## src/rtl/imem_loader_if.sv

```systemverilog
// Loader port bundle: the host-side byte stream with its control/status, plus
// the instruction-memory byte write port driven by the loader.
interface imem_loader_if #(
    parameter int ADDR_W = 8
);
    logic              ld_start;
    logic [ADDR_W:0]   ld_len;
    logic              ld_abort;
    logic              ld_valid;
    logic [7:0]        ld_data;
    logic              ld_ready;
    logic              mem_we;
    logic [ADDR_W-1:0] mem_waddr;
    logic [7:0]        mem_wdata;
    logic              core_rst;
    logic              busy;
    logic              done;
    logic              err;
    logic [7:0]        ld_sum;

    modport master (
        output ld_start, ld_len, ld_abort, ld_valid, ld_data,
        input  ld_ready, mem_we, mem_waddr, mem_wdata, core_rst, busy, done, err, ld_sum
    );

    modport slave (
        input  ld_start, ld_len, ld_abort, ld_valid, ld_data,
        output ld_ready, mem_we, mem_waddr, mem_wdata, core_rst, busy, done, err, ld_sum
    );
endinterface

```

## src/rtl/imem_loader.sv

```systemverilog
// Streams a program into the byte-wide instruction memory while holding the
// core in reset, then releases the core after a fixed hold period.
module imem_loader #(
    parameter int MEM_BYTES   = 256,
    parameter int ADDR_W      = 8,
    parameter int HOLD_CYCLES = 4
) (
    input logic         clk,
    input logic         rst,
    imem_loader_if.slave bus
);
    localparam int                HOLD_W      = $clog2(HOLD_CYCLES) + 1;
    localparam logic [HOLD_W-1:0] HOLD_RELOAD = HOLD_W'(HOLD_CYCLES - 1);
    localparam logic [ADDR_W:0]   MAX_LEN     = (ADDR_W + 1)'(MEM_BYTES);

    typedef enum logic [1:0] {
        S_HOLD,
        S_RUN,
        S_LOAD
    } state_t;

    state_t            state_q, state_d;
    logic [HOLD_W-1:0] hold_cnt_q, hold_cnt_d;
    logic [ADDR_W:0]   cnt_q, cnt_d;
    logic [ADDR_W:0]   len_q, len_d;
    logic [7:0]        sum_q, sum_d;
    logic              we_q, we_d;
    logic [ADDR_W-1:0] waddr_q, waddr_d;
    logic [7:0]        wdata_q, wdata_d;
    logic              done_q, done_d;
    logic              err_q, err_d;
    logic [ADDR_W:0]   cnt_inc;

    assign cnt_inc = cnt_q + (ADDR_W + 1)'(1);

    // NOTE: every _d gets a default before the case so no path leaves it unassigned and infers a latch.
    always_comb begin
        state_d    = state_q;
        hold_cnt_d = hold_cnt_q;
        cnt_d      = cnt_q;
        len_d      = len_q;
        sum_d      = sum_q;
        we_d       = 1'b0;
        waddr_d    = waddr_q;
        wdata_d    = wdata_q;
        done_d     = 1'b0;
        err_d      = 1'b0;

        unique case (state_q)
            S_HOLD: begin
                if (hold_cnt_q == '0) state_d = S_RUN;
                else                  hold_cnt_d = hold_cnt_q - HOLD_W'(1);
            end
            S_RUN: begin
                if (bus.ld_start) begin
                    if (bus.ld_len != '0 && bus.ld_len <= MAX_LEN) begin
                        state_d = S_LOAD;
                        len_d   = bus.ld_len;
                        cnt_d   = '0;
                        sum_d   = '0;
                    end else begin
                        err_d = 1'b1;
                    end
                end
            end
            S_LOAD: begin
                // Abort wins over a same-cycle handshake: that byte is dropped.
                if (bus.ld_abort) begin
                    err_d      = 1'b1;
                    state_d    = S_HOLD;
                    hold_cnt_d = HOLD_RELOAD;
                end else if (bus.ld_valid) begin
                    we_d    = 1'b1;
                    waddr_d = cnt_q[ADDR_W-1:0];
                    wdata_d = bus.ld_data;
                    cnt_d   = cnt_inc;
                    sum_d   = sum_q + bus.ld_data;
                    if (cnt_inc == len_q) begin
                        state_d    = S_HOLD;
                        hold_cnt_d = HOLD_RELOAD;
                        done_d     = 1'b1;
                    end
                end
            end
            default: begin
                state_d    = S_HOLD;
                hold_cnt_d = HOLD_RELOAD;
            end
        endcase
    end

    // NOTE: sequential state uses non-blocking assignments so all flops update from pre-edge values.
    always_ff @(posedge clk or posedge rst) begin
        if (rst) begin
            state_q    <= S_HOLD;
            hold_cnt_q <= HOLD_RELOAD;
            cnt_q      <= '0;
            len_q      <= '0;
            sum_q      <= '0;
            we_q       <= 1'b0;
            waddr_q    <= '0;
            wdata_q    <= '0;
            done_q     <= 1'b0;
            err_q      <= 1'b0;
        end else begin
            state_q    <= state_d;
            hold_cnt_q <= hold_cnt_d;
            cnt_q      <= cnt_d;
            len_q      <= len_d;
            sum_q      <= sum_d;
            we_q       <= we_d;
            waddr_q    <= waddr_d;
            wdata_q    <= wdata_d;
            done_q     <= done_d;
            err_q      <= err_d;
        end
    end

    assign bus.ld_ready  = (state_q == S_LOAD);
    assign bus.core_rst  = (state_q != S_RUN);
    assign bus.busy      = (state_q != S_RUN);
    assign bus.mem_we    = we_q;
    assign bus.mem_waddr = waddr_q;
    assign bus.mem_wdata = wdata_q;
    assign bus.done      = done_q;
    assign bus.err       = err_q;
    assign bus.ld_sum    = sum_q;
endmodule

```

## src/flat_wrapper.sv

```systemverilog
// flat-port wrapper written by rule: the top's interface ports become plain ports
module imem_loader_flat 
#(
    parameter int MEM_BYTES   = 256,
    parameter int ADDR_W      = 8,
    parameter int HOLD_CYCLES = 4
)
  (clk, rst, bus_ld_start, bus_ld_len, bus_ld_abort, bus_ld_valid, bus_ld_data, bus_ld_ready, bus_mem_we, bus_mem_waddr, bus_mem_wdata, bus_core_rst, bus_busy, bus_done, bus_err, bus_ld_sum);
  imem_loader_if #(.ADDR_W(ADDR_W)) bus_i ();
  input logic clk;
  input logic rst;
  input wire logic [$bits(bus_i.ld_start)-1:0] bus_ld_start;
  input wire logic [$bits(bus_i.ld_len)-1:0] bus_ld_len;
  input wire logic [$bits(bus_i.ld_abort)-1:0] bus_ld_abort;
  input wire logic [$bits(bus_i.ld_valid)-1:0] bus_ld_valid;
  input wire logic [$bits(bus_i.ld_data)-1:0] bus_ld_data;
  output wire logic [$bits(bus_i.ld_ready)-1:0] bus_ld_ready;
  output wire logic [$bits(bus_i.mem_we)-1:0] bus_mem_we;
  output wire logic [$bits(bus_i.mem_waddr)-1:0] bus_mem_waddr;
  output wire logic [$bits(bus_i.mem_wdata)-1:0] bus_mem_wdata;
  output wire logic [$bits(bus_i.core_rst)-1:0] bus_core_rst;
  output wire logic [$bits(bus_i.busy)-1:0] bus_busy;
  output wire logic [$bits(bus_i.done)-1:0] bus_done;
  output wire logic [$bits(bus_i.err)-1:0] bus_err;
  output wire logic [$bits(bus_i.ld_sum)-1:0] bus_ld_sum;
  assign bus_i.ld_start = bus_ld_start;
  assign bus_i.ld_len = bus_ld_len;
  assign bus_i.ld_abort = bus_ld_abort;
  assign bus_i.ld_valid = bus_ld_valid;
  assign bus_i.ld_data = bus_ld_data;
  assign bus_ld_ready = bus_i.ld_ready;
  assign bus_mem_we = bus_i.mem_we;
  assign bus_mem_waddr = bus_i.mem_waddr;
  assign bus_mem_wdata = bus_i.mem_wdata;
  assign bus_core_rst = bus_i.core_rst;
  assign bus_busy = bus_i.busy;
  assign bus_done = bus_i.done;
  assign bus_err = bus_i.err;
  assign bus_ld_sum = bus_i.ld_sum;
  imem_loader #(.MEM_BYTES(MEM_BYTES), .ADDR_W(ADDR_W), .HOLD_CYCLES(HOLD_CYCLES)) u_core (.clk(clk), .rst(rst), .bus(bus_i));
endmodule
```

## config.mk

```make
export PLATFORM = ihp-sg13g2
export DESIGN_NAME = imem_loader_flat
export DESIGN_NICKNAME = d
export VERILOG_FILES = /design/src/rtl/imem_loader_if.sv /design/src/rtl/imem_loader.sv /design/src/flat_wrapper.sv
export SDC_FILE = /design/constraint.sdc
export NUM_CORES = 1
export LEC_CHECK = 0
export ABC_AREA = 1
export ABC_CLOCK_PERIOD_IN_PS = 1400
export BUFFER_PORTS_ARGS = -buffer_cell sg13g2_buf_2
export CORE_UTILIZATION = 50
export DETAILED_ROUTE_END_ITERATION = 8
export GPL_ROUTABILITY_DRIVEN = 0
export GPL_TIMING_DRIVEN = 0
export PLACE_DENSITY_LB_ADDON = 0.2
export SYNTH_ARGS = -nofsm -noshare
export SYNTH_HDL_FRONTEND = slang
export SYNTH_SLANG_ARGS = --single-unit
```

## constraint.sdc

```tcl
create_clock -name clk -period 1.4 [get_ports clk]
set_clock_uncertainty 0.1 [all_clocks]
set_input_delay 0.28 -clock clk [delete_from_list [all_inputs] [get_ports clk]]
set_output_delay 0.28 -clock clk [all_outputs]
set_load 0.01 [all_outputs]
```

## ihp-sg13g2_excerpts/config.mk

```make
# From ihp-sg13g2/config.mk (excerpt)
# A value set with ?= is a default, which the design's own settings replace.
export DONT_USE_CELLS += \
sg13g2_lgcp_1 \
sg13g2_sighold \
sg13g2_slgcp_1 \
sg13g2_dfrbp_2
export CORE_MARGIN ?= 17.5
export PLACE_DENSITY ?= 0.65
export MIN_ROUTING_LAYER    ?= Metal2
export MAX_ROUTING_LAYER    ?= Metal5
```

## ihp-sg13g2_excerpts/tech.lef

```lef
# From ihp-sg13g2/lef/sg13g2_tech.lef (excerpt)
LAYER Metal1
  TYPE ROUTING ;
  DIRECTION HORIZONTAL ;
  PITCH 0.42 ;
  WIDTH 0.16 ;
END Metal1
LAYER Metal2
  TYPE ROUTING ;
  DIRECTION VERTICAL ;
  PITCH 0.48 ;
  WIDTH 0.20 ;
END Metal2
LAYER Metal3
  TYPE ROUTING ;
  DIRECTION HORIZONTAL ;
  PITCH 0.42 ;
  WIDTH 0.20 ;
END Metal3
LAYER Metal4
  TYPE ROUTING ;
  DIRECTION VERTICAL ;
  PITCH 0.48 ;
  WIDTH 0.20 ;
END Metal4
LAYER Metal5
  TYPE ROUTING ;
  DIRECTION HORIZONTAL ;
  PITCH 0.42 ;
  WIDTH 0.20 ;
END Metal5
# From ihp-sg13g2/lef/sg13g2_stdcell.lef (excerpt)
SITE CoreSite
  CLASS CORE ;
  SIZE 0.48 BY 3.78 ;
END CoreSite
```

## ihp-sg13g2_excerpts/setRC.tcl

```tcl
# From ihp-sg13g2/setRC.tcl (excerpt)
# Resistance in kohm and capacitance in pF, per um of wire. Final timing uses extracted values instead.
set_layer_rc -layer Metal2 -resistance 2.53519E-03 -capacitance 1.69121E-04
set_layer_rc -layer Metal3 -resistance 1.54329E-03 -capacitance 1.82832E-04
set_layer_rc -layer Metal4 -resistance 6.31424E-04 -capacitance 1.66454E-04
set_layer_rc -layer Metal5 -resistance 6.84051E-04 -capacitance 8.57431E-05
set_wire_rc -signal -resistance 2.07259E-03 -capacitance 1.73072E-04
set_wire_rc -clock -resistance 2.48603E-03 -capacitance 1.44812E-04
```

## ihp-sg13g2_excerpts/cells.lib

```liberty
/* An excerpt, not the whole library; the values are those that the flow read. It holds, for a
   selection of cell families, the type with the most total area after synthesis (run 1). Some cells
   of the worst setup path after synthesis (run 1) are included. Some of that path's arcs have their
   delay table, with only the index points near the path's slews and loads. Other cells, attributes
   and tables are omitted. */
/* ihp-sg13g2/lib/sg13g2_stdcell_typ_1p20V_25C.lib */
library (sg13g2_stdcell_typ_1p20V_25C) {
  delay_model : table_lookup;
  capacitive_load_unit (1,pf);
  leakage_power_unit : "1pW";
  time_unit : "1ns";
  voltage_unit : "1V";
  nom_temperature : 25;
  nom_voltage : 1.2;
  operating_conditions (sg13g2_stdcell_typ_1p20V_25C) {
    process : 1;
    temperature : 25;
    voltage : 1.2;
  }
  lu_table_template (TIMING_DELAY_7x7ds1) {
    variable_1 : input_net_transition;
    variable_2 : total_output_net_capacitance;
  }
  cell (sg13g2_dfrbpq_1) {
    area : 48.9888;
    cell_leakage_power : 510.516;
    pin (Q) {
      direction : "output";
      function : "IQ";
      timing () {
        related_pin : "CLK";
        timing_sense : non_unate;
        timing_type : rising_edge;
        cell_rise (TIMING_DELAY_7x7ds1) {
          index_1 ("0.0186, 0.0966");
          index_2 ("0.001, 0.0234");
          values ( \
            "0.156312, 0.221556", \
            "0.193883, 0.259702" \
          );
        }
      }
    }
    pin (CLK) {
      direction : "input";
      capacitance : 0.00276968;
      rise_capacitance : 0.00296935;
      fall_capacitance : 0.00253673;
    }
    pin (D) {
      direction : "input";
      capacitance : 0.00141962;
      rise_capacitance : 0.00140953;
      fall_capacitance : 0.00142972;
    }
    pin (RESET_B) {
      direction : "input";
      capacitance : 0.00508666;
      rise_capacitance : 0.00509659;
      fall_capacitance : 0.00507838;
    }
    ff (IQ,IQN) {
      clear : "RESET_B'";
      clocked_on : "CLK";
      next_state : "D";
    }
  }
  cell (sg13g2_nand2_1) {
    area : 7.2576;
    cell_leakage_power : 81.2456;
    pin (Y) {
      direction : "output";
      function : "!(A*B)";
    }
    pin (A) {
      direction : "input";
      capacitance : 0.00288593;
      rise_capacitance : 0.00292764;
      fall_capacitance : 0.00284422;
    }
    pin (B) {
      direction : "input";
      capacitance : 0.00297812;
      rise_capacitance : 0.00309603;
      fall_capacitance : 0.0028602;
    }
  }
  cell (sg13g2_nand2_2) {
    area : 10.8864;
    pin (Y) {
      direction : "output";
      function : "!(A*B)";
      timing () {
        related_pin : "A";
        timing_sense : negative_unate;
        timing_type : combinational;
        cell_rise (TIMING_DELAY_7x7ds1) {
          index_1 ("0.0966, 0.174, 0.3294");
          index_2 ("0.001, 0.0468, 0.078");
          values ( \
            "0.0389719, 0.129352, 0.17423", \
            "0.0479238, 0.162963, 0.213153", \
            "0.0586559, 0.215349, 0.278572" \
          );
        }
        cell_fall (TIMING_DELAY_7x7ds1) {
          index_1 ("0.0186, 0.0966");
          index_2 ("0.001, 0.0468, 0.078");
          values ( \
            "0.027759, 0.128487, 0.194985", \
            "0.0486642, 0.169885, 0.237191" \
          );
        }
      }
    }
    pin (A) {
      direction : "input";
      capacitance : 0.00559162;
      rise_capacitance : 0.00568422;
      fall_capacitance : 0.00549903;
    }
    pin (B) {
      direction : "input";
      capacitance : 0.00571313;
      rise_capacitance : 0.00595231;
      fall_capacitance : 0.00547395;
    }
  }
  cell (sg13g2_nand3_1) {
    area : 9.072;
    pin (Y) {
      direction : "output";
      function : "!(A*B*C)";
      timing () {
        related_pin : "A";
        timing_sense : negative_unate;
        timing_type : combinational;
        cell_fall (TIMING_DELAY_7x7ds1) {
          index_1 ("0.0186, 0.0966");
          index_2 ("0.001, 0.0234");
          values ( \
            "0.0439296, 0.180243", \
            "0.0694206, 0.217081" \
          );
        }
      }
    }
    pin (A) {
      direction : "input";
      capacitance : 0.00287977;
      rise_capacitance : 0.00291574;
      fall_capacitance : 0.0028438;
    }
    pin (B) {
      direction : "input";
      capacitance : 0.00300949;
      rise_capacitance : 0.00311491;
      fall_capacitance : 0.00290407;
    }
    pin (C) {
      direction : "input";
      capacitance : 0.00297917;
      rise_capacitance : 0.00310025;
      fall_capacitance : 0.00285809;
    }
  }
  cell (sg13g2_nor2_2) {
    area : 10.8864;
    pin (Y) {
      direction : "output";
      function : "!(A+B)";
      timing () {
        related_pin : "B";
        timing_sense : negative_unate;
        timing_type : combinational;
        cell_rise (TIMING_DELAY_7x7ds1) {
          index_1 ("0.0966, 0.174");
          index_2 ("0.001, 0.0234, 0.039");
          values ( \
            "0.0515849, 0.133242, 0.179925", \
            "0.062146, 0.161613, 0.212425" \
          );
        }
      }
    }
    pin (A) {
      direction : "input";
      capacitance : 0.00580332;
      rise_capacitance : 0.0057576;
      fall_capacitance : 0.00584904;
    }
    pin (B) {
      direction : "input";
      capacitance : 0.00560432;
      rise_capacitance : 0.00575112;
      fall_capacitance : 0.00545751;
    }
  }
  cell (sg13g2_o21ai_1) {
    area : 9.072;
    cell_leakage_power : 126.64;
    pin (Y) {
      direction : "output";
      function : "!((A1+A2)*B1)";
    }
    pin (A1) {
      direction : "input";
      capacitance : 0.00337155;
      rise_capacitance : 0.00346418;
      fall_capacitance : 0.00327892;
    }
    pin (A2) {
      direction : "input";
      capacitance : 0.0033406;
      rise_capacitance : 0.00352754;
      fall_capacitance : 0.00315366;
    }
    pin (B1) {
      direction : "input";
      capacitance : 0.00320963;
      rise_capacitance : 0.00329962;
      fall_capacitance : 0.00311964;
    }
  }
  cell (sg13g2_xor2_1) {
    area : 14.5152;
    pin (X) {
      direction : "output";
      function : "(A^B)";
      timing () {
        related_pin : "B";
        timing_sense : non_unate;
        timing_type : combinational;
        cell_rise (TIMING_DELAY_7x7ds1) {
          index_1 ("0.0186, 0.0966");
          index_2 ("0.001, 0.0234");
          values ( \
            "0.0503842, 0.183117", \
            "0.0767082, 0.215298" \
          );
        }
      }
    }
    pin (A) {
      direction : "input";
      capacitance : 0.00574527;
      rise_capacitance : 0.00581365;
      fall_capacitance : 0.00567688;
    }
    pin (B) {
      direction : "input";
      capacitance : 0.00513561;
      rise_capacitance : 0.00521677;
      fall_capacitance : 0.00505445;
    }
  }
}
```

======== The excerpt's cells in the synthesized netlist (run 1) ========
instances and area
  library cell                   count  area (um^2)
  dfrbpq_1                       50     2449.4
  nand2_1                        72     522.5
  o21ai_1                        30     272.2
  xor2_1                         10     145.2
  nand3_1                        9      81.6
  nand2_2                        4      43.5
  nor2_2                         2      21.8
  types not in the excerpt (12)  93     867.3
  all cells                      270    4403.5

======== Cell delays on the worst setup path before layout (run 1) ========
OpenSTA, ideal clock, no wires.
start of the path
  path kind ............................... flip-flop to flip-flop
  launch clock arrival .................... 0.0000 ns
arcs
  library cell  pins      edges         slew at the input (ns)  fanout  load (pF)  arc delay (ns)
  dfrbpq_1      CLK -> Q  rise -> rise  0.0000                  7       0.0213     0.2065
  nand3_1       A -> Y    rise -> fall  0.0952                  3       0.0134     0.1505
  nor2_2        B -> Y    fall -> rise  0.1396                  3       0.0110     0.0981
  nand3_1       A -> Y    rise -> fall  0.0823                  3       0.0134     0.1452
  nor2_2        B -> Y    fall -> rise  0.1383                  2       0.0080     0.0859
  nand2_1       A -> Y    rise -> fall  0.0710                  1       0.0050     0.0648
  xor2_1        B -> X    fall -> rise  0.0501                  2       0.0086     0.1071
  xnor2_1       B -> Y    rise -> rise  0.1004                  1       0.0029     0.1072
  nand3_1       A -> Y    rise -> fall  0.0677                  2       0.0084     0.1070
  nand2_2       A -> Y    fall -> rise  0.0986                  3       0.0115     0.0601
  nand2_2       A -> Y    rise -> fall  0.0482                  3       0.0085     0.0536
  nand2_1       A -> Y    fall -> rise  0.0461                  1       0.0029     0.0363
  nand2_1       A -> Y    rise -> fall  0.0306                  1       0.0014     0.0355
end of the path
  arrival ................................. 1.2579 ns
  data required time ...................... 1.1809 ns
  slack ................................... -0.0769 ns

==> results of run 1 <==
placed cells by master (no fill, tap or decap), types with 4 or more instances in the layout:
cell / instances
nor2_1: 16
buf_2: 55
xnor2_1: 10
o21ai_1: 30
mux2_1: 11
inv_1: 30
dfrbpq_1: 44
nor2_2: 5
dfrbpq_2: 6
buf_1: 31
nand2_2: 18
nand2_1: 58
a21oi_1: 8
nand2b_1: 4
nand3_1: 9
xor2_1: 10
buf_4: 13
registers in the layout, summed over array words and instances, names as in the netlist:
signal and flops:
u_core.cnt_q 9, u_core.len_q 9, u_core.bus.mem_waddr 8, u_core.hold_cnt_q 3
u_core.bus.mem_wdata 8, u_core.bus.mem_we 1, u_core.state_q 2, u_core.bus.done 1
u_core.bus.ld_sum 8, u_core.bus.err 1
worst max path at each step:
stage | end | slack [ns]
6_report | u_core.hold_cnt_q[0]$_DFFE_PP1P_ | -0.14
4_1_cts | u_core.hold_cnt_q[0]$_DFFE_PP1P_ | -0.11
5_1_grt | u_core.hold_cnt_q[0]$_DFFE_PP1P_ | -0.27
3_3_place_gp | u_core.hold_cnt_q[1]$_DFFE_PP1P_ | -0.29
3_5_place_dp | u_core.cnt_q[3]$_DFFE_PP0P_ | -0.42
2_1_floorplan | u_core.hold_cnt_q[2]$_DFFE_PP0P_ | -0.07
through the flow:
| stage | power [W] | setup TNS, ns | worst slack (ns) | utilization |
|---|---|---|---|---|
| floorplan | 0.00377 | -0.219 | -0.0735 | - |
| global route | 0.00524 | -1.20 | -0.268 | 0.647 |
| finish | 0.00494 | -0.583 | -0.142 | 0.647 |
| detailed placement | 0.00427 | -10.04 | -0.419 | 0.591 |
| global placement | 0.00420 | -6.23 | -0.288 | 0.579 |
| CTS | 0.00491 | -0.399 | -0.108 | 0.630 |
layout make-up:
| cell class | count | share of cell area |
|---|---|---|
| Sequential cell | 50 | 0.450 |
| Multi-Input combinational cell | 187 | 0.335 |
| Timing Repair Buffer | 87 | 0.143 |
| Inverter | 27 | 0.0286 |
| Clock buffer | 9 | 0.0239 |
| Buffer | 6 | 0.0126 |
| Clock inverter | 6 | 0.00598 |
metal layers:
metal	wire length (um)	GRT usage
Metal2	4330	0.171
Metal3	3550	0.107
Metal4	96	0
Metal5	0	0
logic make-up (layout without fill, tap and decap cells):
family / after synthesis / count (layout) / synth area share
AOI/OAI and AO/OA: 40 / 40 / 0.0841
muxes: 11 / 11 / 0.0453
DFF: 50 / 50 / 0.556
and+or+nand+nor: 116 / 116 / 0.204
xor gates and xnor gates: 20 / 20 / 0.0659
buffers and inverters: 33 / 135 / 0.0441
worst min-delay path, delay by kind of cell:
family	cells	cell delay, ns
buffers and inverters	2	0.10
AOI/OAI and AO/OA	1	0.06
where the power goes:
group,internal [W],switching [W]
Clock,0.000250,0.000322
Sequential,0.00272,0.000238
Combinational,0.000687,0.000719
Total,0.00366,0.00128
what timing repair did:
| action | CTS | global route |
|---|---|---|
| pin swaps | 9 | 9 |
| gates resized for setup | 18 | 21 |
| setup endpoints to repair | 38 | 26 |
| setup buffers | 20 | 8 |
| gates cloned | 0 | 0 |
==> flow_summary.yaml, run 1 <==
run_status:
  status: "complete, but fails checks"
  violations: "setup timing"
detailed_routing:
  dr.pass1.iters: 4
  drc: 0
  wire_per_inst_um: 21.5
  viasPerCell: 5.36
  drt_iter0_drc: 107
  ant_nets: 0
  routed_wl_um: 7980
  num_vias: 1995
yosys:
  syn_nets: 292
  ys_types: 19
  synth-seq-area-share: 0.556
  ys_top_cells_by_area: "dfrbpq_1 56%, nand2_1 12%, o21ai_1 6.2%"
  synth_area_um2: 4400
  ys.flop_type: "dfrbpq_1"
  yosysMostFrequentCell: "nand2_1"
  yosysWarnings: 1
  synth_common_cells: "72 x nand2_1, 50 x dfrbpq_1, 30 x o21ai_1"
  synth_cells: 270
  netlist.area_leader.share: 0.556
  syn_avg_cell_area_um2: 16.3
  ys_ff_latch: 50
  yosys.area.top_type: "dfrbpq_1"
sta:
  final.min_clock_period_ns: 1.54
  worst_pin_slew_ns: 0.242
  rsz0062_at_grt: "yes"
  hold_ws_ns: 0.131
  drv_fanout: 0
  hold_viol: 0
  setup_slack_ns: -0.142
  timing.final.crit_share: 1.10
  slew_headroom: 0.904
  fmax_ghz: 0.649
  slew_viol_final: 0
  setup_viol: 5
global_route:
  gr-total-overflow: 0
  grt_usage: 0.0678
  grt_pass1_vias: 2121
  grt_max_degree: 9
  antenna_found_initial: 0
  grt_pass1_wl_um: 12500
layout:
  final_nets: 390
  antenna-diode-count: 0
  drive_gt1_frac: 0.282
  synthToLayoutAreaGrowth_pct: 24.1
  fin_area_um2: 5460
  seq_area_um2: 2460
  stdcell_count: 372
  multiInputGateArea_um2: 1830
  num-fill-cells: 441
place:
  post-dp-hpwl_um: 5990
  place_area_um2: 4990
  dp.cells: 335
  port_buffers: 51
setup_path:
  path_max_fanout: 3
  end_kind: "register"
  critPathKind: "register to register"
  r2r_cells: 13
  r2r_end: "u_core.hold_cnt_q[0]$_DFFE_PP1P_"
  cp_slowest_cell: "dfrbpq_2"
  path_cells: "nand3_1 > nor2_2 > nand3_1 > buf_2 > buf_1 > xnor2_1 > xnor2_1 > nor2_1 > nand3_1 > nand2_2 > nand2_2 > nand2_1 > nand2_1"
  r2r-start: "u_core.cnt_q[0]$_DFFE_PP0P_"
  crit_top_cell: "nand3_1"
  path_depth: 13
  startpoint: "u_core.cnt_q[0]$_DFFE_PP0P_"
  crit_arrival_ns: 1.56
  r2r_slack_ns: -0.14
  cp-start-kind: "register"
  critPathTopFamily: "simple AND/OR/NAND/NOR gates"
  critPathBufInv: 2
  cpPeakStageDelay_ns: 0.21
  crit_required_ns: 1.42
cts:
  worstSkewPairLatency_ns: 0.23
  clk_pin_slew_ns: 0.05
  cts.sinks: 50
  ctsHtreeMaxLevel: 3
  cts_tree: "built"
  cts_hold_buffers: 0
  numCtsBuffers: 9
  cts-root-buf: "buf_4"
  cts.path.max_buffers: 2
pwr:
  p_leak_nw: 216
  p_per_area_nw_per_um2: 904
  ir_drop_mv: 6.59
worst_hold_path:
  hold_path_end: "u_core.len_q[5]$_DFFE_PP0P_"
  min_path_type: "input pin to register"
  min-delay-start: "bus_ld_len[5]"
  whs_path_depth: 3
die:
  ioPinCount: 52
  start_util: 0.521
  die_area_um2: 16600
  design.core.area_um2: 8450
  nWellTaps: 0
  rows: 24
  die_w_um: 129
  fp.dieH_um: 129
run:
  max_cap_viol_count: 0
Note: power is estimated with default switching activity, not from simulation.
==> run 2: changes to the inputs <==
--- a/config.mk
+++ b/config.mk
@@ -8,11 +8,13 @@
 export ABC_AREA = 1
 export ABC_CLOCK_PERIOD_IN_PS = 1400
 export BUFFER_PORTS_ARGS = -buffer_cell sg13g2_buf_2
+export CAP_MARGIN = 10
 export CORE_UTILIZATION = 50
 export DETAILED_ROUTE_END_ITERATION = 8
 export GPL_ROUTABILITY_DRIVEN = 0
 export GPL_TIMING_DRIVEN = 0
 export PLACE_DENSITY_LB_ADDON = 0.2
+export SETUP_SLACK_MARGIN = 0.15
 export SYNTH_ARGS = -nofsm -noshare
 export SYNTH_HDL_FRONTEND = slang
 export SYNTH_SLANG_ARGS = --single-unit
==> run 2 against run 1 <==
  * The run still ends with setup timing unresolved
  * Flip-flop and latch count unchanged
  * Via count increased by 16%
  * Core utilization increased by 9.9 points
  * Global-route usage increased by 0.73 points
  * Combinational power increased by 31%
  * Wire length increased by 20%
  * Register-to-register slack got worse by 0.08 ns
  * First-iteration DRC count decreased by 9.3%
  * Non-clock buffer count increased by 60
  * Fmax decreased by 4.9%
  * Clock power about the same
  * Cell count increased by 16%
  * Largest power group unchanged
==> flow_summary.yaml, run 2 (synthesized netlist as in run 1, its figures left out) <==
detailed_routing:
  ant_nets: 0
  drc: 0
  dr.pass1.iters: 4
  drt_iter0_drc: 97
  routed_wl_um: 9580
  viasPerCell: 5.36
  wire_per_inst_um: 22.2
  num_vias: 2315
die:
  fp.dieH_um: 129
  die_area_um2: 16600
  die_w_um: 129
  ioPinCount: 52
  design.core.area_um2: 8450
  start_util: 0.521
  rows: 24
  nWellTaps: 0
setup_path:
  critPathBufInv: 2
  cpPeakStageDelay_ns: 0.20
  crit_top_cell: "nand2_1"
  path_cells: "nand3_1 > buf_2 > buf_1 > nand2_2 > xnor2_1 > nor2_1 > nand2_1 > nor2_1 > nand2_1 > nor2_2 > nand3_1 > nand2_2 > nand2_2 > nand2_1 > nand2_1"
  end_kind: "register"
  crit_arrival_ns: 1.65
  cp-start-kind: "register"
  cp_slowest_cell: "dfrbpq_2"
  critPathTopFamily: "simple AND/OR/NAND/NOR gates"
  path_max_fanout: 3
  crit_required_ns: 1.43
  critPathKind: "register to register"
layout:
  drive_gt1_frac: 0.354
  reg_top3: "u_core.cnt_q (9), u_core.len_q (9)"
  final_cell_mix: "74 x buf_1, 63 x buf_2, 43 x dfrbpq_1"
  layout_commonest_cell: "buf_1"
  num-fill-cells: 362
  utilization: 0.746
  fin_area_um2: 6300
  antenna-diode-count: 0
  final_nets: 450
  stdcell_count: 432
  synthToLayoutAreaGrowth_pct: 43.1
sta:
  slew_viol_final: 0
  timing.final.crit_share: 1.16
  worst_pin_slew_ns: 0.241
  drv_fanout: 0
  slew_headroom: 0.904
  setup_slack_ns: -0.221
  rsz0062_at_grt: "yes"
  final.min_clock_period_ns: 1.62
  fmax_ghz: 0.617
  setup_viol: 5
  hold_viol: 0
cts:
  clk_pin_slew_ns: 0.05
  ctsHtreeMaxLevel: 3
  numCtsBuffers: 9
  worstSkewPairLatency_ns: 0.23
  cts.sinks: 50
  cts-root-buf: "buf_4"
  cts.path.max_buffers: 2
  cts_tree: "built"
  cts_hold_buffers: 0
run_status:
  status: "complete, but fails checks"
  violations: "setup timing"
pwr:
  p_per_area_nw_per_um2: 858
  p_leak_nw: 184
  ir_drop_mv: 8.44
global_route:
  antenna_found_initial: 0
  grt_max_degree: 9
  grt_pass1_wl_um: 13800
  gr-total-overflow: 0
  grt_pass1_vias: 2323
  grt_usage: 0.0751
place:
  place_area_um2: 5100
  dp.cells: 336
  place_ws_ns: -0.337
  post-dp-hpwl_um: 5920
  port_buffers: 51
run:
  max_cap_viol_count: 0
worst_hold_path:
  min_path_type: "input pin to register"
-- run 2: worst min-delay path, delay by kind of cell --
kind                   cells  cell delay, ns
AOI/OAI and AO/OA          1            0.06
buffers and inverters      2            0.09
-- run 2: final timing paths --
check,depth (start not counted),startpoint,to,slack (ns)
worst max-delay path,15,u_core.cnt_q[0]$_DFFE_PP0P_,u_core.hold_cnt_q[0]$_DFFE_PP1P_,-0.22
worst min-delay path,3,bus_ld_len[7],u_core.len_q[7]$_DFFE_PP0P_,0.13
worst max register to register,15,u_core.cnt_q[0]$_DFFE_PP0P_,u_core.hold_cnt_q[0]$_DFFE_PP1P_,-0.22
worst min register to register,2,u_core.bus.mem_waddr[2]$_DFFE_PP0P_,u_core.bus.mem_waddr[2]$_DFFE_PP0P_,0.19
max in group asynchronous,5,rst,u_core.bus.mem_wdata[7]$_DFFE_PP0P_,0.36
min in group asynchronous,3,rst,u_core.hold_cnt_q[0]$_DFFE_PP1P_,0.28
-- run 2: area by class of cell --
cell class                      instances  area, um^2  area share
Sequential cell                        50        2460       0.391
Multi-Input combinational cell        187        1920       0.304
Timing Repair Buffer                  147        1440       0.229
Inverter                               27         185      0.0294
Buffer                                  6         132      0.0210
Clock buffer                            9         131      0.0207
Clock inverter                          6        32.7     0.00518
-- run 2: repair_timing --
action | in CTS | in global routing
setup buffers | 55 | 26
pin swaps | 17 | 25
setup endpoints to repair | 42 | 37
resized for setup | 28 | 56
-- run 2: report_power, final --
group          switching, W  internal, W
combinational      0.000894     0.000958
clock              0.000321     0.000250
sequential         0.000253      0.00273
total               0.00147      0.00394
-- run 2: routing by layer --
metal / share of wire / routed length [um] / global-route usage / vias to the layer above
Metal2: 0.54 / 5210 / 0.190 / 1047
Metal5: 0 / 0 / 0 / -
Metal3: 0.41 / 3920 / 0.117 / 48
Metal4: 0.047 / 453 / 0.00201 / 0
Metal1: - / - / - / 1220
-- run 2: stage by stage --
stage               setup TNS [ns]  hold slack, ns  power [W]
global placement             -5.14           0.176    0.00426
finish                       -1.08           0.126    0.00541
detailed placement           -8.19           0.181    0.00432
CTS                         -0.660           0.114    0.00515
global route                 -1.93           0.105    0.00569
floorplan                   -0.219           0.168    0.00383
==> run 3: changes to the inputs <==
--- a/config.mk
+++ b/config.mk
@@ -9,6 +9,7 @@
 export ABC_CLOCK_PERIOD_IN_PS = 1400
 export BUFFER_PORTS_ARGS = -buffer_cell sg13g2_buf_2
 export CAP_MARGIN = 10
+export CORE_ASPECT_RATIO = 0.5
 export CORE_UTILIZATION = 50
 export DETAILED_ROUTE_END_ITERATION = 8
 export GPL_ROUTABILITY_DRIVEN = 0
==> run 3 against run 2 <==
  * The run still ends with setup timing unresolved
  * Global-route usage down 0.44 points
  * Core utilization down 0.11 points
  * Clock-buffer cell count unchanged
  * Register-to-register slack better by 0.05 ns
  * Power down 2.8%
  * Clock power about the same
  * Combinational power down 8%
  * Sequential share of layout area down 0.10 points
  * Via count down 1.7%
  * Cell count down 1.6%
  * Non-clock buffer count down 7
  * Critical path type unchanged
==> flow_summary.yaml, run 3 (synthesized netlist as in run 1, its figures left out) <==
layout:
  final_cell_mix: "69 x buf_1, 58 x buf_2, 48 x nand2_1"
  antenna-diode-count: 0
  fin_area_um2: 6320
  synthToLayoutAreaGrowth_pct: 43.4
  final_nets: 443
  reg_top3: "u_core.cnt_q (9), u_core.len_q (9)"
  drive_gt1_frac: 0.336
  utilization: 0.745
  layout_commonest_cell: "buf_1"
  stdcell_count: 425
pwr:
  power_frac_comb: 0.325
  p_leak_nw: 187
  p_per_area_nw_per_um2: 832
  p_clk_frac: 0.109
  ir_drop_mv: 14.0
  switching_share: 0.265
  internal_power_w: 0.00386
  p_switching_w: 0.00139
  p_seq_frac: 0.565
die:
  ioPinCount: 52
  design.core.area_um2: 8480
  die_w_um: 168
  fp.dieH_um: 101
  start_util: 0.519
  die_area_um2: 17000
  nWellTaps: 0
  rows: 17
detailed_routing:
  num_vias: 2275
  drc: 0
  viasPerCell: 5.35
  routed_wl_um: 9530
  dr.pass1.iters: 4
  ant_nets: 0
  wire_per_inst_um: 22.4
  drt_iter0_drc: 108
cts:
  cts_hold_buffers: 0
  clk_pin_slew_ns: 0.05
  cts.path.max_buffers: 2
  numCtsBuffers: 9
  cts.sinks: 50
  ctsHtreeMaxLevel: 3
  cts_tree: "built"
  worstSkewPairLatency_ns: 0.23
  cts-root-buf: "buf_4"
setup_path:
  startpoint: "u_core.cnt_q[2]$_DFFE_PP0P_"
  crit_required_ns: 1.42
  critPathKind: "register to register"
  path_cells: "nand3_1 > nor2_2 > nand3_1 > buf_1 > xnor2_1 > xnor2_1 > nor2_1 > nand3_1 > nand2_2 > nand2_2 > nand2_1 > nand2_1"
  end_kind: "register"
  crit_arrival_ns: 1.59
  path_max_fanout: 3
  crit_top_cell: "nand3_1"
  r2r-start: "u_core.cnt_q[2]$_DFFE_PP0P_"
  critPathTopFamily: "simple AND/OR/NAND/NOR gates"
  critPathBufInv: 1
  cpPeakStageDelay_ns: 0.19
  cp-start-kind: "register"
  cp_slowest_cell: "dfrbpq_2"
global_route:
  grt_usage: 0.0707
  antenna_found_initial: 0
  gr-total-overflow: 0
  grt_pass1_vias: 2124
  grt_max_degree: 9
  grt_pass1_wl_um: 13700
sta:
  hold_viol: 0
  slew_headroom: 0.901
  setup_viol: 6
  rsz0062_at_grt: "yes"
  timing.final.crit_share: 1.12
  worst_pin_slew_ns: 0.249
  drv_fanout: 0
  fmax_ghz: 0.635
  slew_viol_final: 0
  setup_slack_ns: -0.174
  hold_ws_ns: 0.128
  final.min_clock_period_ns: 1.57
run_status:
  violations: "setup timing"
  status: "complete, but fails checks"
place:
  place_area_um2: 5090
  dp.cells: 335
  place_ws_ns: -0.346
  post-dp-hpwl_um: 6340
  port_buffers: 51
run:
  max_cap_viol_count: 0
worst_hold_path:
  min_path_type: "input pin to register"
  min-delay-start: "bus_ld_len[6]"
-- run 3: area by class of cell --
cell class              count  area, um^2
flip-flops and latches     50        2460
fillers                   364        2170
multi-input cells         187        1900
repair buffers            140        1480
inverters                  27         192
clock buffers               9         131
plain buffers               6         122
clock inverters             6        32.7
-- run 3: final timing paths --
kind / slack (ns) / to / cells after the start
max: -0.17 / u_core.hold_cnt_q[2]$_DFFE_PP0P_ / 12
min: 0.13 / u_core.len_q[6]$_DFFE_PP0P_ / 3
max reg2reg: -0.17 / u_core.hold_cnt_q[2]$_DFFE_PP0P_ / 12
min reg2reg: 0.19 / u_core.bus.mem_waddr[6]$_DFFE_PP0P_ / 2
max in group asynchronous: 0.50 / u_core.bus.done$_DFF_PP0_ / 4
min in group asynchronous: 0.39 / u_core.state_q[1]$_DFFE_PP0P_ / 3
-- run 3: power by group through the flow --
stage,Combinational [W],Sequential (W),Clock [W]
2_1_floorplan,0.000826,0.00301,0
3_3_place_gp,0.00128,0.00298,0
3_5_place_dp,0.00133,0.00300,0
4_1_cts,0.00148,0.00297,0.000582
5_1_grt,0.00189,0.00302,0.000645
6_report,0.00171,0.00297,0.000575
-- run 3: timing repair --
item                       CTS  global route
setup buffers               35            40
pin swaps                   15            18
gates resized for setup     27            53
setup endpoints to repair   42            37
-- run 3: per-layer routing --
metal,up-vias,GRT usage,wire length (um)
Metal5,-,0,0
Metal3,59,0.112,3990
Metal1,1206,-,-
Metal2,1010,0.179,5200
Metal4,0,0,341
-- run 3: worst register-to-register path, stage delays in order, from the launching register on --
cell	delay (ns)
dfrbpq_2	0.19
nand3_1	0.13
nor2_2	0.09
nand3_1	0.13
buf_1	0.11
xnor2_1	0.13
xnor2_1	0.12
nor2_1	0.06
nand3_1	0.15
nand2_2	0.08
nand2_2	0.07
nand2_1	0.04
nand2_1	0.05
-- run 3: per-stage QoR --
step | power, W | setup TNS, ns
CTS | 0.00503 | -0.699
finish | 0.00525 | -0.936
floorplan | 0.00383 | -0.219
global route | 0.00556 | -1.65
global placement | 0.00426 | -4.95
detailed placement | 0.00433 | -8.46
